<file path="src/rtl/serial_adder_ctrl_pkg.sv">
// Shared types and constants for the bit-serial adder controller.
package serial_adder_ctrl_pkg;

  // Controller states; the unused encoding 2'd3 decodes back to IDLE.
  typedef enum logic [1:0] {
    ST_IDLE = 2'd0,
    ST_RUN  = 2'd1,
    ST_FIN  = 2'd2
  } state_e;

  localparam int unsigned DEFAULT_WIDTH = 8;

endpackage

</file>
<file path="src/rtl/serial_adder_ctrl_if.sv">
// Request/result bundle between a requester and the serial adder.
interface serial_adder_ctrl_if #(
  parameter int unsigned WIDTH = serial_adder_ctrl_pkg::DEFAULT_WIDTH
);
  logic             START;
  logic [WIDTH-1:0] A;
  logic [WIDTH-1:0] B;
  logic             CIN;
  logic             BUSY;
  logic             DONE;
  logic [WIDTH-1:0] SUM;
  logic             COUT;
  logic             OVF;

  // Requester side: drives operands and START, observes status/result.
  modport master (
    output START, A, B, CIN,
    input  BUSY, DONE, SUM, COUT, OVF
  );

  // Adder side: consumes the request, produces status/result.
  modport slave (
    input  START, A, B, CIN,
    output BUSY, DONE, SUM, COUT, OVF
  );
endinterface

</file>
<file path="src/rtl/serial_adder_ctrl_full_adder.sv">
// One-bit full adder cell used by the serial adder.
module full_adder (
  input  logic A,
  input  logic B,
  input  logic Cin,
  output logic S,
  output logic Cout
);

  // Pure combinational sum and carry.
  always_comb begin
    S    = A ^ B ^ Cin;
    Cout = (A & B) | (Cin & (A ^ B));
  end

endmodule

</file>
<file path="src/rtl/serial_adder_ctrl.sv">
// Bit-serial WIDTH-bit adder: one full_adder evaluation per clock, LSB first,
// with a START/BUSY/DONE handshake and registered SUM/COUT/OVF results.
module serial_adder_ctrl
  import serial_adder_ctrl_pkg::*;
#(
  parameter int unsigned WIDTH = DEFAULT_WIDTH
) (
  input  logic                CLK,
  input  logic                RST,
  serial_adder_ctrl_if.slave  bus
);

  localparam int unsigned     CW       = (WIDTH > 1) ? $clog2(WIDTH) : 1;
  localparam logic [CW-1:0]   CNT_MSB  = CW'(WIDTH - 2);
  localparam logic [CW-1:0]   CNT_LAST = CW'(WIDTH - 1);

  state_e           state_q, state_d;
  logic [WIDTH-1:0] sa_q, sa_d;
  logic [WIDTH-1:0] sb_q, sb_d;
  logic [WIDTH-1:0] res_q, res_d;
  logic             carry_q, carry_d;
  logic             cmsb_q, cmsb_d;
  logic [CW-1:0]    cnt_q, cnt_d;
  logic [WIDTH-1:0] sum_q, sum_d;
  logic             cout_q, cout_d;
  logic             ovf_q, ovf_d;
  logic             busy_q, busy_d;
  logic             done_q, done_d;
  logic             load;
  logic             fa_s;
  logic             fa_cout;

  full_adder u_fa (
    .A    (sa_q[0]),
    .B    (sb_q[0]),
    .Cin  (carry_q),
    .S    (fa_s),
    .Cout (fa_cout)
  );

  // State and datapath registers; reset discards any in-flight add.
  always_ff @(posedge CLK) begin
    if (RST) begin
      state_q <= ST_IDLE;
      sa_q    <= '0;
      sb_q    <= '0;
      res_q   <= '0;
      carry_q <= 1'b0;
      cmsb_q  <= 1'b0;
      cnt_q   <= '0;
      sum_q   <= '0;
      cout_q  <= 1'b0;
      ovf_q   <= 1'b0;
      busy_q  <= 1'b0;
      done_q  <= 1'b0;
    end else begin
      state_q <= state_d;
      sa_q    <= sa_d;
      sb_q    <= sb_d;
      res_q   <= res_d;
      carry_q <= carry_d;
      cmsb_q  <= cmsb_d;
      cnt_q   <= cnt_d;
      sum_q   <= sum_d;
      cout_q  <= cout_d;
      ovf_q   <= ovf_d;
      busy_q  <= busy_d;
      done_q  <= done_d;
    end
  end

  // Next-state, shift/accumulate and status decode.
  always_comb begin
    state_d = state_q;
    sa_d    = sa_q;
    sb_d    = sb_q;
    res_d   = res_q;
    carry_d = carry_q;
    cmsb_d  = cmsb_q;
    cnt_d   = cnt_q;
    sum_d   = sum_q;
    cout_d  = cout_q;
    ovf_d   = ovf_q;
    load    = 1'b0;

    case (state_q)
      ST_IDLE: load = bus.START;

      ST_RUN: begin
        sa_d    = sa_q >> 1;
        sb_d    = sb_q >> 1;
        res_d   = {fa_s, res_q[WIDTH-1:1]};
        carry_d = fa_cout;
        cnt_d   = cnt_q + CW'(1);
        if (cnt_q == CNT_MSB) begin
          cmsb_d = fa_cout;
        end
        if (cnt_q == CNT_LAST) begin
          sum_d   = {fa_s, res_q[WIDTH-1:1]};
          cout_d  = fa_cout;
          ovf_d   = fa_cout ^ cmsb_q;
          state_d = ST_FIN;
        end
      end

      // The edge leaving FIN is the first edge a new request can be taken,
      // giving one add per WIDTH+1 cycles when START is held.
      ST_FIN: begin
        state_d = ST_IDLE;
        load    = bus.START;
      end

      default: state_d = ST_IDLE;
    endcase

    if (load) begin
      sa_d    = bus.A;
      sb_d    = bus.B;
      carry_d = bus.CIN;
      cnt_d   = '0;
      state_d = ST_RUN;
    end

    busy_d = (state_d != ST_IDLE);
    done_d = (state_d == ST_FIN);
  end

  assign bus.BUSY = busy_q;
  assign bus.DONE = done_q;
  assign bus.SUM  = sum_q;
  assign bus.COUT = cout_q;
  assign bus.OVF  = ovf_q;

endmodule

</file>
<file path="src/flat_wrapper.sv">
// flat-port wrapper written by rule: the top's interface ports become plain ports
module serial_adder_ctrl_flat import serial_adder_ctrl_pkg::*;
#(
  parameter int unsigned WIDTH = DEFAULT_WIDTH
)
  (CLK, RST, bus_START, bus_A, bus_B, bus_CIN, bus_BUSY, bus_DONE, bus_SUM, bus_COUT, bus_OVF);
  serial_adder_ctrl_if #(.WIDTH(WIDTH)) bus_i ();
  input  logic CLK;
  input  logic RST;
  input wire logic [$bits(bus_i.START)-1:0] bus_START;
  input wire logic [$bits(bus_i.A)-1:0] bus_A;
  input wire logic [$bits(bus_i.B)-1:0] bus_B;
  input wire logic [$bits(bus_i.CIN)-1:0] bus_CIN;
  output wire logic [$bits(bus_i.BUSY)-1:0] bus_BUSY;
  output wire logic [$bits(bus_i.DONE)-1:0] bus_DONE;
  output wire logic [$bits(bus_i.SUM)-1:0] bus_SUM;
  output wire logic [$bits(bus_i.COUT)-1:0] bus_COUT;
  output wire logic [$bits(bus_i.OVF)-1:0] bus_OVF;
  assign bus_i.START = bus_START;
  assign bus_i.A = bus_A;
  assign bus_i.B = bus_B;
  assign bus_i.CIN = bus_CIN;
  assign bus_BUSY = bus_i.BUSY;
  assign bus_DONE = bus_i.DONE;
  assign bus_SUM = bus_i.SUM;
  assign bus_COUT = bus_i.COUT;
  assign bus_OVF = bus_i.OVF;
  serial_adder_ctrl #(.WIDTH(WIDTH)) u_core (.CLK(CLK), .RST(RST), .bus(bus_i));
endmodule
</file>
<file path="config.mk">
export PLATFORM = ihp-sg13g2
export DESIGN_NAME = serial_adder_ctrl_flat
export DESIGN_NICKNAME = d
export VERILOG_FILES = /design/src/rtl/serial_adder_ctrl_pkg.sv /design/src/rtl/serial_adder_ctrl_if.sv /design/src/rtl/serial_adder_ctrl_full_adder.sv /design/src/rtl/serial_adder_ctrl.sv /design/src/flat_wrapper.sv
export SDC_FILE = /design/constraint.sdc
export NUM_CORES = 1
export LEC_CHECK = 0
export BUFFER_PORTS_ARGS = -buffer_cell sg13g2_buf_2
export CAP_MARGIN = 40
export CORE_MARGIN = 22
export CORE_UTILIZATION = 54
export CTS_BUF_LIST = sg13g2_buf_16
export CTS_CLUSTER_SIZE = 5
export DETAILED_ROUTE_END_ITERATION = 10
export GPL_TIMING_DRIVEN = 0
export PLACE_DENSITY = 0.79
export SYNTH_ARGS = -nofsm -noshare
export SYNTH_HDL_FRONTEND = slang
export SYNTH_SLANG_ARGS = --single-unit
</file>
<file path="constraint.sdc">
create_clock -name CLK -period 1.2 [get_ports CLK]
set_input_delay 0.12 -clock CLK [delete_from_list [all_inputs] [get_ports CLK]]
set_output_delay 0.12 -clock CLK [all_outputs]
set_load 0.03 [all_outputs]
</file>
<file path="ihp-sg13g2_excerpts/config.mk">
# From ihp-sg13g2/config.mk (excerpt)
# A value set with ?= is a default, which the design's own settings replace.
export DONT_USE_CELLS += \
sg13g2_lgcp_1 \
sg13g2_sighold \
sg13g2_slgcp_1 \
sg13g2_dfrbp_2
export IO_PLACER_V ?= Metal2
export IO_PLACER_H ?= Metal3
export CORE_MARGIN ?= 17.5
export PLACE_DENSITY ?= 0.65
export MIN_ROUTING_LAYER    ?= Metal2
export MAX_ROUTING_LAYER    ?= Metal5
</file>
<file path="ihp-sg13g2_excerpts/tech.lef">
# From ihp-sg13g2/lef/sg13g2_tech.lef (excerpt)
LAYER Metal2
  TYPE ROUTING ;
  DIRECTION VERTICAL ;
  PITCH 0.48 ;
  WIDTH 0.20 ;
END Metal2
LAYER Metal3
  TYPE ROUTING ;
  DIRECTION HORIZONTAL ;
  PITCH 0.42 ;
  WIDTH 0.20 ;
END Metal3
LAYER Metal4
  TYPE ROUTING ;
  DIRECTION VERTICAL ;
  PITCH 0.48 ;
  WIDTH 0.20 ;
END Metal4
LAYER Metal5
  TYPE ROUTING ;
  DIRECTION HORIZONTAL ;
  PITCH 0.42 ;
  WIDTH 0.20 ;
END Metal5
# From ihp-sg13g2/lef/sg13g2_stdcell.lef (excerpt)
SITE CoreSite
  CLASS CORE ;
  SIZE 0.48 BY 3.78 ;
END CoreSite
</file>
<file path="ihp-sg13g2_excerpts/setRC.tcl">
# From ihp-sg13g2/setRC.tcl (excerpt)
# Resistance in kohm and capacitance in pF, per um of wire. Final timing uses extracted values instead.
set_layer_rc -layer Metal2 -resistance 2.53519E-03 -capacitance 1.69121E-04
set_layer_rc -layer Metal3 -resistance 1.54329E-03 -capacitance 1.82832E-04
set_layer_rc -layer Metal4 -resistance 6.31424E-04 -capacitance 1.66454E-04
set_layer_rc -layer Metal5 -resistance 6.84051E-04 -capacitance 8.57431E-05
set_wire_rc -signal -resistance 2.07259E-03 -capacitance 1.73072E-04
set_wire_rc -clock -resistance 2.48603E-03 -capacitance 1.44812E-04
</file>
<file path="ihp-sg13g2_excerpts/cells.lib">
/* Excerpt of the cell library that the flow read, with its values unchanged. It holds, for a
   selection of cell families, the type with the most instances after synthesis of the first run.
   Some cells of the worst setup path after layout of the first run are included. Some of that
   path's arcs have their delay table, with only the index points near the path's slews and loads.
   The other tables are samples, cut to their first index points. Everything else is left out. */
/* ihp-sg13g2/lib/sg13g2_stdcell_typ_1p20V_25C.lib */
library (sg13g2_stdcell_typ_1p20V_25C) {
  delay_model : table_lookup;
  capacitive_load_unit (1,pf);
  leakage_power_unit : "1pW";
  time_unit : "1ns";
  voltage_unit : "1V";
  nom_temperature : 25;
  nom_voltage : 1.2;
  operating_conditions (sg13g2_stdcell_typ_1p20V_25C) {
    process : 1;
    temperature : 25;
    voltage : 1.2;
  }
  power_lut_template (POWER_7x7ds1) {
    variable_1 : input_transition_time;
    variable_2 : total_output_net_capacitance;
  }
  lu_table_template (TIMING_DELAY_7x7ds1) {
    variable_1 : input_net_transition;
    variable_2 : total_output_net_capacitance;
  }
  power_lut_template (passive_POWER_7x1ds1) {
    variable_1 : input_transition_time;
  }
  cell (sg13g2_a21oi_1) {
    area : 9.072;
    cell_leakage_power : 114.477;
    pin (Y) {
      direction : "output";
      function : "!((A1*A2)+B1)";
      timing () {
        related_pin : "A1";
        timing_sense : negative_unate;
        timing_type : combinational;
        cell_rise (TIMING_DELAY_7x7ds1) {
          index_1 ("0.0186, 0.0966");
          index_2 ("0.001, 0.0234, 0.039");
          values ( \
            "0.0469102, 0.178703, 0.268736", \
            "0.0726478, 0.211162, 0.301619" \
          );
        }
      }
    }
    pin (A1) {
      direction : "input";
      capacitance : 0.00301392;
    }
    pin (A2) {
      direction : "input";
      capacitance : 0.00304949;
    }
    pin (B1) {
      direction : "input";
      capacitance : 0.00287829;
    }
  }
  cell (sg13g2_buf_4) {
    area : 14.5152;
    pin (X) {
      direction : "output";
      function : "A";
      timing () {
        related_pin : "A";
        timing_sense : positive_unate;
        timing_type : combinational;
        cell_rise (TIMING_DELAY_7x7ds1) {
          index_1 ("0.0186, 0.0966");
          index_2 ("0.001, 0.0936");
          values ( \
            "0.0708627, 0.146472", \
            "0.112562, 0.189354" \
          );
        }
      }
    }
    pin (A) {
      direction : "input";
      capacitance : 0.00370215;
    }
  }
  cell (sg13g2_dfrbpq_1) {
    area : 48.9888;
    cell_leakage_power : 510.516;
    pin (Q) {
      direction : "output";
      function : "IQ";
      timing () {
        related_pin : "CLK";
        timing_sense : non_unate;
        timing_type : rising_edge;
        cell_fall (TIMING_DELAY_7x7ds1) {
          index_1 ("0.0186, 0.0966, 0.174");
          index_2 ("0.001, 0.0234");
          values ( \
            "0.154285, 0.209118", \
            "0.191894, 0.246853", \
            "0.217177, 0.272107" \
          );
        }
      }
    }
    pin (CLK) {
      direction : "input";
      capacitance : 0.00276968;
      internal_power () {
        rise_power (passive_POWER_7x1ds1) {
          index_1 ("0.0186, 0.0966, 0.174");
          values ( \
            "0.0110468, 0.0106605, 0.0106869" \
          );
        }
      }
    }
    pin (D) {
      direction : "input";
      capacitance : 0.00141962;
    }
    pin (RESET_B) {
      direction : "input";
      capacitance : 0.00508666;
    }
    ff (IQ,IQN) {
      clear : "RESET_B'";
      clocked_on : "CLK";
      next_state : "D";
    }
  }
  cell (sg13g2_nand2_1) {
    area : 7.2576;
    cell_leakage_power : 81.2456;
    pin (Y) {
      direction : "output";
      function : "!(A*B)";
      timing () {
        related_pin : "B";
        timing_sense : negative_unate;
        timing_type : combinational;
        cell_fall (TIMING_DELAY_7x7ds1) {
          index_1 ("0.0186, 0.0966");
          index_2 ("0.001, 0.0234");
          values ( \
            "0.0350609, 0.128175", \
            "0.0596944, 0.16506" \
          );
        }
      }
      internal_power () {
        related_pin : "B";
        rise_power (POWER_7x7ds1) {
          index_1 ("0.0186, 0.0966, 0.174");
          index_2 ("0.001, 0.0234");
          values ( \
            "0.00191815, 0.00206323", \
            "0.00176814, 0.00192937", \
            "0.00188254, 0.00186873" \
          );
        }
      }
    }
    pin (A) {
      direction : "input";
      capacitance : 0.00288593;
    }
    pin (B) {
      direction : "input";
      capacitance : 0.00297812;
    }
  }
  cell (sg13g2_nand2b_1) {
    area : 9.072;
    pin (Y) {
      direction : "output";
      function : "!(!A_N*B)";
      timing () {
        related_pin : "A_N";
        timing_sense : positive_unate;
        timing_type : combinational;
        cell_fall (TIMING_DELAY_7x7ds1) {
          index_1 ("0.0186, 0.0966");
          index_2 ("0.001, 0.0234, 0.039");
          values ( \
            "0.0626503, 0.158686, 0.222765", \
            "0.0948581, 0.191487, 0.25572" \
          );
        }
      }
    }
    pin (A_N) {
      direction : "input";
      capacitance : 0.00224218;
    }
    pin (B) {
      direction : "input";
      capacitance : 0.00302537;
    }
  }
  cell (sg13g2_nor2_1) {
    area : 7.2576;
    cell_leakage_power : 82.9235;
    pin (Y) {
      direction : "output";
      function : "!(A+B)";
    }
    pin (A) {
      direction : "input";
      capacitance : 0.00304068;
    }
    pin (B) {
      direction : "input";
      capacitance : 0.00291906;
    }
  }
  cell (sg13g2_nor2_2) {
    area : 10.8864;
    pin (Y) {
      direction : "output";
      function : "!(A+B)";
      timing () {
        related_pin : "B";
        timing_sense : negative_unate;
        timing_type : combinational;
        cell_rise (TIMING_DELAY_7x7ds1) {
          index_1 ("0.0186, 0.0966");
          index_2 ("0.001, 0.0234");
          values ( \
            "0.0310609, 0.0993172", \
            "0.0515849, 0.133242" \
          );
        }
      }
    }
    pin (A) {
      direction : "input";
      capacitance : 0.00580332;
    }
    pin (B) {
      direction : "input";
      capacitance : 0.00560432;
    }
  }
}
</file>
The excerpt's cells in the synthesized netlist of the first run --
Cells by type:
- dfrbpq_1 | count 41, area 2008.5 µm²
- nand2_1 | count 40, area 290.3 µm²
- a21oi_1 | count 27, area 244.9 µm²
- nor2_1 | count 9, area 65.3 µm²
- nand2b_1 | count 2, area 18.1 µm²
- buf_4 | count 1, area 14.5 µm²
- nor2_2 | count 1, area 10.9 µm²
- types not in the excerpt (18) | count 64, area 721.5 µm²
- total | count 185, area 3374.2 µm²

Worst setup path after layout of the first run, arc by arc --
With extracted wires. A load is pins plus wire; the timer also models wire resistance, so a delay can differ from the table's value at that load.
Start of the path: kind reg2reg, launch clock arrival 0.1626 ns
Arc by arc:
- dfrbpq_1 | pins CLK to Q, edges rise to fall, input wire delay 0.0000 ns, input slew 0.0220 ns, output load 0.0136 pF, cell delay 0.1866 ns
- nand2b_1 | pins A_N to Y, edges fall to fall, input wire delay 0.0001 ns, input slew 0.0498 ns, output load 0.0044 pF, cell delay 0.0903 ns
- buf_4 | pins A to X, edges fall to fall, input wire delay 0.0000 ns, input slew 0.0438 ns, output load 0.0176 pF, cell delay 0.0860 ns
- buf_2 | pins A to X, edges fall to fall, input wire delay 0.0002 ns, input slew 0.0285 ns, output load 0.0444 pF, cell delay 0.1236 ns
- nor2_2 | pins B to Y, edges fall to rise, input wire delay 0.0003 ns, input slew 0.0802 ns, output load 0.0158 pF, cell delay 0.0994 ns
- buf_2 | pins A to X, edges rise to rise, input wire delay 0.0003 ns, input slew 0.0944 ns, output load 0.0140 pF, cell delay 0.1125 ns
- buf_4 | pins A to X, edges rise to rise, input wire delay 0.0001 ns, input slew 0.0414 ns, output load 0.0454 pF, cell delay 0.1190 ns
- nand2_1 | pins B to Y, edges rise to fall, input wire delay 0.0008 ns, input slew 0.0603 ns, output load 0.0056 pF, cell delay 0.0687 ns
- a21oi_1 | pins A1 to Y, edges fall to rise, input wire delay 0.0000 ns, input slew 0.0492 ns, output load 0.0069 pF, cell delay 0.0921 ns
End of the path: arrival time 1.1428 ns, required time 1.2241 ns, slack 0.0814 ns

==> results of run 1 <==
## cells in the final DEF (no fill, tap or decap), types with 8 or more instances in the layout
master    count
dfrbpq_1     41
tiehi        41
nand2_1      40
buf_2        38
a21oi_1      27
a22oi_1      16
buf_1        14
inv_1        10
buf_16        9
nor2_1        8
## critical path, cell delays in order, from the launching register on
cell	delay (ps)
dfrbpq_1	190
nand2b_1	90
buf_4	90
buf_2	120
nor2_2	100
buf_2	110
buf_4	120
nand2_1	70
a21oi_1	90
## area by class of cell
cell class | instances | area, µm²
Clock inverter | 7 | 38.1
Fill cell | 263 | 1430
Buffer | 13 | 142
Clock buffer | 9 | 408
Sequential cell | 41 | 2010
Tie cell | 41 | 298
Multi-Input combinational cell | 127 | 1200
Timing Repair Buffer | 45 | 410
Inverter | 3 | 16.3
## power groups by stage
stage	Sequential [W]	Clock (W)	Combinational [W]
2_1_floorplan	0.00195	0	0.000127
3_3_place_gp	0.00195	0	0.000180
3_5_place_dp	0.00195	0	0.000196
4_1_cts	0.00194	0.00158	0.000200
5_1_grt	0.00194	0.00163	0.000231
6_report	0.00194	0.00156	0.000206
## worst max-delay path by stage
stage / to / slack [ps] / cells after the start
6_report: u_core.bus.SUM[2] / 80 / 8
5_1_grt: u_core.bus.SUM[2] / 4 / 8
4_1_cts: u_core.sa_q[7] / 8 / 8
3_5_place_dp: u_core.sa_q[7] / -170 / 8
3_3_place_gp: u_core.sb_q[5] / 260 / 6
2_1_floorplan: u_core.sb_q[0] / 300 / 6
## flip-flops by register name, summed over array words and instances, names as in the netlist
name,cells
u_core.sa_q,8
u_core.sb_q,8
u_core.cmsb_q,1
u_core.res_q,7
u_core.bus.COUT,1
u_core.bus.SUM,8
u_core.state_q,2
u_core.bus.OVF,1
u_core.cnt_q,3
u_core.carry_q,1
u_core.bus.BUSY,1
## layer usage
metal / vias up / GRT usage, % / wire (µm)
Metal1: 818 / - / -
Metal2: 676 / 17.0 / 3670
Metal3: 25 / 9.18 / 2590
Metal4: 0 / 0.184 / 157
Metal5: - / 0 / 0
## logic make-up (layout without fill, tap and decap cells)
logic type	count (synthesis)	count (layout)	synth area share [%]
xor gates and xnor gates	6	6	2.58
AOI/OAI and AO/OA	52	52	16.1
other	1	41	0.215
buffers and inverters	16	77	4.68
and+or+nand+nor	68	68	16.3
muxes	1	1	0.538
DFF	41	41	59.5
## metrics by stage
step	worst slack [ps]	hold slack (ps)
floorplan	296	235
finish	81.3	166
CTS	8.49	153
global route	4.03	157
detailed placement	-169	289
global placement	261	281
## what timing repair did
item	in CTS	in global routing
setup endpoints to repair	19	19
pin swaps	1	0
resized for setup	3	7
setup buffers	1	0
==> reports/results.ini, run 1 <==
[timing]
fmax_ghz=0.894
tightest_slew_ps=235
rsz0062_at_grt=no
drv_fanout=0
slew_headroom_pct=90.6
hold_viol=0
period_minus_slack_ps=1120
tns_ps=0
finalMaxSlewViolations=0
clock-skew-final_ps=5.14
period_share_pct=93.2
finalSetupViolCount=0

[layout]
fin_util_pct=76.0
drive_gt1_share_pct=24.8
design_area_um2=4530
stdcell_count=286
fin_nets=301
diodes=0
syn2layout_area_growth_pct=34.1

[yosys]
synth_top_area_share_pct=59.5
ys_seq_area_share_pct=59.5
synth_top_flop_cell=dfrbpq_1
syn-instance-count=185
synthDistinctLibCells=25
netlist_area_um2=3370
synth.area.top_cells=dfrbpq_1 60%, nand2_1 8.6%, a21oi_1 7.3%, a22oi_1 5.1%, a21oi_2 3.0%
synth_warnings=1
synth_commonest_cells=41 x dfrbpq_1, 40 x nand2_1, 27 x a21oi_1, 16 x a22oi_1, 9 x nor2_1
yosysMostFrequentCell=dfrbpq_1
syn_area_per_cell_um2=18.2
ys_ff_latch=41
yosys.area.top_type=dfrbpq_1

[hold_path]
hold_path_depth=3
min_from=bus_B[7]
min_to=u_core.sb_q[7]
hold_class=in2reg

[clock_network]
clock_path_buffers=2
cts_tree=done
htree_levels=3
cts_buffers=9
clk_latency_ps=160
clk_pin_slew_ps=20
cts.sinks=41
ctsHoldBuffers=0
cts-root-buf=buf_16

[floorplan]
well_tap_count=0
chipWidth_um=123
die_h_um=123
initial_core_util_pct=56.7
core_um2=5950
num_rows=20
ios=32
die-area_um2=15100

[setup_path]
cp-end-kind=flip-flop
startpoint=u_core.state_q[1]
cp_max_fo=8
r2r_setup_slack_ps=80
path_class=reg2reg
rr_worst_depth=8
rr_endpoint=u_core.bus.SUM[2]
arrival_ps=1140
start_kind=flip-flop
rr_startpoint=u_core.state_q[1]
cp_data_required_time_ps=1220

[place]
numPortBuffers=31
placed_cell_area_um2=4040
dp_hpwl_um=4660
dp.cells=269
gp_congestion=0.495

[pwr]
vdd_drop_max_uv=14900
clkPwrFrac_pct=42.1
p_comb_share_pct=5.6
p_per_area_nw_per_um2=818
finalPower_w=0.00370
p_sw_w=0.000596
p_leak_nw=120
switching_share_pct=16.1
p_int_w=0.00310
power_frac_seq_pct=52.3

[route]
drc=0
drtAntennaViolNets=0
num_vias=1519
vias_per_cell=5.31
dr.pass1.iters=4
wire_per_inst_um=22.5
drt_iter0_drc=67
drt-total-wl_um=6420

[global_route]
grt_pass1_vias=1681
antenna_found_initial=0
grt_pass1_wl_um=10600
track_usage_pct=6.35
overflow=0
grt_max_degree=9

[outcome]
status=complete, no violations

[run]
drv_cap=0

(Power assumes the default switching activity.)
==> run 2, diff against run 1 <==
Settings changed: CTS_BUF_LIST sg13g2_buf_16 to sg13g2_buf_8, TNS_END_PERCENT set to 10.
Clock period 1.2 ns to 1.4 ns, I/O delays scaled along.
==> run 2 against run 1 <==
  * Setup slack better by 50 ps
  * First-iteration DRC count fell by 42%
  * Design area fell by 4.7%
  * Final cell count up 0.70%
  * Critical endpoint is now u_core.sa_q[7]
  * Highest routed layer unchanged
==> reports/results.ini, run 2 (same netlist as run 1, synthesis figures left out) <==
[global_route]
antenna_found_initial=0  ; unchanged
grt_pass1_wl_um=9870  ; -6.6%
grt_max_degree=9  ; unchanged
grt_pass1_vias=1640  ; -2.4%
overflow=0  ; unchanged
track_usage_pct=5.80  ; -0.55 points

[place]
gp_congestion=0.495  ; unchanged
placed_cell_area_um2=4040  ; unchanged
dp_hpwl_um=4660  ; unchanged
post-place-ws_ps=31.0  ; +200 ps
numPortBuffers=31  ; unchanged

[layout]
diodes=0  ; unchanged
design_area_um2=4310  ; -4.7%
fin_nets=303  ; +0.66%
multiInputGateArea_um2=1200  ; -0.30%
layout.area.seq_um2=2010  ; unchanged
syn2layout_area_growth_pct=27.8
drive_gt1_share_pct=22.2  ; -2.6 points
fillers=281  ; +6.8%
layout_common_cells=41 x dfrbpq_1, 41 x tiehi, 40 x nand2_1
fin_util_pct=72.5  ; -3.6 points

[floorplan]
die-area_um2=15100  ; unchanged
well_tap_count=0  ; unchanged
initial_core_util_pct=56.7  ; unchanged
num_rows=20  ; unchanged
ios=32  ; unchanged
die_h_um=123  ; unchanged
core_um2=5950  ; unchanged
chipWidth_um=123  ; unchanged

[route]
routed-wl-metal4_um=61  ; -61%
vias_per_cell=5.10  ; -4.0%
drt_iter0_drc=39  ; -42%
drtAntennaViolNets=0  ; unchanged
drc=0  ; unchanged
wire_per_inst_um=20.7  ; -7.8%
dr.pass1.iters=4  ; unchanged
drt-metal2-wl_um=3380  ; -8.1%
routed.top_layer=Metal4
num_vias=1468  ; -3.4%
drt-total-wl_um=5960  ; -7.1%
wl_metal3_um=2530  ; -2.5%

[clock_network]
cts-root-buf=buf_8
cts.sinks=41  ; unchanged
cts_setup_buffers=0  ; -1
clk_latency_ps=170  ; about the same
cts_resized=0  ; -3
clk_pin_slew_ps=30  ; about the same
htree_levels=3  ; unchanged
ctsHoldBuffers=0  ; unchanged
cts_buffers=9  ; unchanged
cts_tree=done
clock_path_buffers=2  ; unchanged

[timing]
whs_ps=170  ; +3.69 ps
clock-skew-final_ps=5.01  ; -0.126 ps
fin_ws_ps=131  ; +49.8 ps
fmax_ghz=0.788  ; -12%
drv_fanout=0  ; unchanged
finalMaxSlewViolations=0  ; unchanged
hold_viol=0  ; unchanged
finalSetupViolCount=0  ; unchanged
period_share_pct=90.6  ; -2.6 points
tightest_slew_ps=230  ; -5.09 ps
tns_ps=0  ; unchanged
slew_headroom_pct=90.8  ; +0.20 points
period_minus_slack_ps=1270  ; +150 ps

[setup_path]
start_kind=flip-flop
arrival_ps=1320  ; +180 ps
cp-end-kind=flip-flop
cp_max_fo=8  ; unchanged
cp_data_required_time_ps=1450  ; +230 ps
path_class=reg2reg

[outcome]
status=complete, no violations

[pwr]
p_leak_nw=125  ; +4.4%
p_per_area_nw_per_um2=610  ; -25%
vdd_drop_max_uv=7910  ; -47%

[run]
drv_cap=0  ; unchanged

[hold_path]
hold_class=in2reg

-- run 2: worst paths after layout --
check / startpoint / end / slack [ps] / cells after the start
setup / recovery: u_core.state_q[0] / u_core.sa_q[7] / 130 / 8
hold / removal: bus_B[7] / u_core.sb_q[7] / 170 / 3
setup reg to reg: u_core.state_q[0] / u_core.sa_q[7] / 130 / 8
hold reg to reg: u_core.sa_q[3] / u_core.sa_q[3] / 290 / 2
-- run 2: cell type report --
type / instances / area share (%)
plain buffers: 13 / 3.28
flip-flops and latches: 41 / 46.6
tie cells: 41 / 6.90
multi-input cells: 127 / 27.9
repair buffers: 47 / 9.21
clock inverters: 7 / 0.883
clock buffers: 9 / 4.92
inverters: 3 / 0.379
-- run 2: layer usage --
layer | track usage [%] | vias up
Metal1 | - | 825
Metal2 | 14.9 | 627
Metal3 | 8.97 | 16
Metal4 | 0.0306 | 0
Metal5 | 0 | -
-- run 2: power by group --
group | total [W] | switching [W] | internal, W
clock | 0.000800 | 0.000313 | 0.000487
combinational | 0.000174 | 0.000103 | 0.0000710
sequential | 0.00166 | 0.0000176 | 0.00164
-- run 2: worst max-delay path, cell delays in order (launching register included) --
cell	delay (ps)
dfrbpq_1	200
nor2b_2	130
buf_8	90
buf_1	170
nor2_2	100
buf_8	90
buf_1	170
a22oi_1	130
nor2_1	50
-- run 2: through the flow --
| step | power [W] | instances |
|---|---|---|
| after detailed placement | 0.00184 | 269 |
| final | 0.00263 | 288 |
| after global placement | 0.00182 | 256 |
| after CTS | 0.00264 | 285 |
| after floorplan | 0.00178 | 225 |
| after global routing | 0.00271 | 288 |
==> run 3, diff against run 2 <==
Settings changed: PLACE_DENSITY 0.79 to unset, PLACE_DENSITY_LB_ADDON set to 0.12.
==> run 3 against run 2 <==
  * Wire length grew 2.8%
  * Sequential power is essentially flat
  * Flip-flop and latch count unchanged
  * Critical path type unchanged
  * Critical endpoint is now u_core.bus.SUM[2]
  * Largest cell class unchanged
  * Largest power group unchanged
==> reports/results.ini, run 3 (same netlist as run 1, synthesis figures left out) <==
[outcome]
status=complete, no violations

[clock_network]
clk_latency_ps=170  ; about the same
cts_buffers=9  ; unchanged
clock_path_buffers=2  ; unchanged
cts_tree=done
htree_levels=3  ; unchanged
cts-root-buf=buf_8
cts.sinks=41  ; unchanged
ctsHoldBuffers=0  ; unchanged
clk_pin_slew_ps=30  ; about the same

[timing]
tns_ps=0  ; unchanged
period_share_pct=88.9  ; -1.7 points
finalSetupViolCount=0  ; unchanged
tightest_slew_ps=223  ; -7.76 ps
rsz0062_at_grt=no
drv_fanout=0  ; unchanged
hold_viol=0  ; unchanged
slew_headroom_pct=91.1  ; +0.31 points
whs_ps=165  ; -4.69 ps
period_minus_slack_ps=1240  ; -24.3 ps
finalMaxSlewViolations=0  ; unchanged
clock-skew-final_ps=3.31  ; -1.70 ps
fmax_ghz=0.803  ; +1.9%

[floorplan]
chipWidth_um=123  ; unchanged
num_rows=20  ; unchanged
die_h_um=123  ; unchanged
ios=32  ; unchanged
die-area_um2=15100  ; unchanged
well_tap_count=0  ; unchanged
core_um2=5950  ; unchanged
initial_core_util_pct=56.7  ; unchanged

[setup_path]
start_kind=flip-flop
rr_endpoint=u_core.bus.SUM[2]
r2r_setup_slack_ps=160  ; +20 ps
crit_slowest_cell=buf_1
cp-end-kind=flip-flop
max_stage_delay_ps=190  ; about the same
critPathBufInv=4  ; unchanged
path_class=reg2reg
cp_common_cell=buf_1
rr_worst_depth=8  ; unchanged
arrival_ps=1280  ; -40 ps
cp_top_family=buffers and inverters
crit_chain=nand2b_1, buf_4, buf_1, nor2_1, buf_2, buf_1, nand2_1, a21oi_1
cp_max_fo=8  ; unchanged
rr_startpoint=u_core.state_q[1]
cp_data_required_time_ps=1430  ; -20 ps

[route]
num_vias=1517  ; +3.3%
drc=0  ; unchanged
vias_per_cell=5.21  ; +2.3%
dr.pass1.iters=4  ; unchanged
drt-total-wl_um=6130  ; +2.8%
drtAntennaViolNets=0  ; unchanged
wire_per_inst_um=21.1  ; +1.7%
drt_iter0_drc=72  ; +85%

[layout]
syn2layout_area_growth_pct=28.5
multiInputGateArea_um2=1200  ; unchanged
fillers=281  ; unchanged
drive_gt1_share_pct=22.3  ; +0.11 points
fin_nets=306  ; +0.99%
layout_common_cells=41 x dfrbpq_1, 41 x tiehi, 40 x nand2_1
diodes=0  ; unchanged
layout.area.seq_um2=2010  ; unchanged

[hold_path]
hold_class=in2reg
hold_path_depth=3  ; unchanged
min_to=u_core.sa_q[7]
min_from=bus_A[7]

[global_route]
grt_pass1_vias=1633  ; -0.43%
antenna_found_initial=0  ; unchanged
track_usage_pct=5.92  ; +0.12 points
overflow=0  ; unchanged
grt_pass1_wl_um=9990  ; +1.2%
grt_max_degree=9  ; unchanged

[place]
numPortBuffers=31  ; unchanged
dp_hpwl_um=4660  ; about the same
gp_congestion=0.493  ; -0.30%

[pwr]
p_per_area_nw_per_um2=608  ; -0.30%
vdd_drop_max_uv=3400  ; -57%
p_leak_nw=123  ; -1.9%

[run]
drv_cap=0  ; unchanged

-- run 3: per-stage QoR --
step / cell area [µm²] / utilization, % / power (W) / cells / worst slack (ps)
2_1_floorplan: 3670 / - / 0.00178 / 225 / 496
3_3_place_gp: 3950 / 66.3 / 0.00182 / 256 / 468
3_5_place_dp: 4040 / 67.9 / 0.00184 / 269 / 49.3
4_1_cts: 4290 / 72.1 / 0.00264 / 285 / 32.2
5_1_grt: 4340 / 72.9 / 0.00272 / 291 / 10.3
6_report: 4340 / 72.9 / 0.00264 / 291 / 155
-- run 3: per-layer routing --
layer | track usage, % | vias up | part of all wire (%) | routed length [µm]
Metal2 | 15.7 | 668 | 55 | 3400
Metal4 | 0.0306 | 0 | 1.7 | 105
Metal1 | - | 827 | - | -
Metal3 | 8.83 | 22 | 43 | 2620
Metal5 | 0 | - | 0 | 0
-- run 3: repair_timing --
| action | CTS | global route |
|---|---|---|
| resized for setup | 0 | 1 |
| setup buffers | 0 | 6 |
| setup endpoints to repair | 0 | 8 |
-- run 3: layout make-up --
| class | count | area share [%] |
|---|---|---|
| inverter | 3 | 0.377 |
| clock buffer | 9 | 4.90 |
| multi-input combinational | 127 | 27.7 |
| timing repair buffer | 50 | 9.71 |
| sequential | 41 | 46.3 |
| tie | 41 | 6.86 |
| clock inverter | 7 | 0.879 |
| buffer | 13 | 3.26 |
-- run 3: tightest hold or removal path: stages --
cell	delay (ps)
buf_2	60
a22oi_1	70
nor2_1	40
-- run 3: worst max path at each step --
stage | start | endpoint | slack [ps] | depth (start not counted)
5_1_grt | u_core.state_q[1] | u_core.bus.SUM[1] | 10 | 8
4_1_cts | u_core.state_q[0] | u_core.sb_q[6] | 30 | 8
3_3_place_gp | u_core.state_q[0] | u_core.sb_q[5] | 470 | 6
3_5_place_dp | u_core.state_q[0] | u_core.sb_q[6] | 50 | 8
6_report | u_core.state_q[1] | u_core.bus.SUM[2] | 160 | 8
2_1_floorplan | u_core.state_q[1] | u_core.sb_q[0] | 500 | 6
-- run 3: power breakdown --
group / internal, W / total (W) / switching [W]
sequential: 0.00164 / 0.00166 / 0.0000181
clock: 0.000487 / 0.000800 / 0.000313
combinational: 0.0000740 / 0.000179 / 0.000105
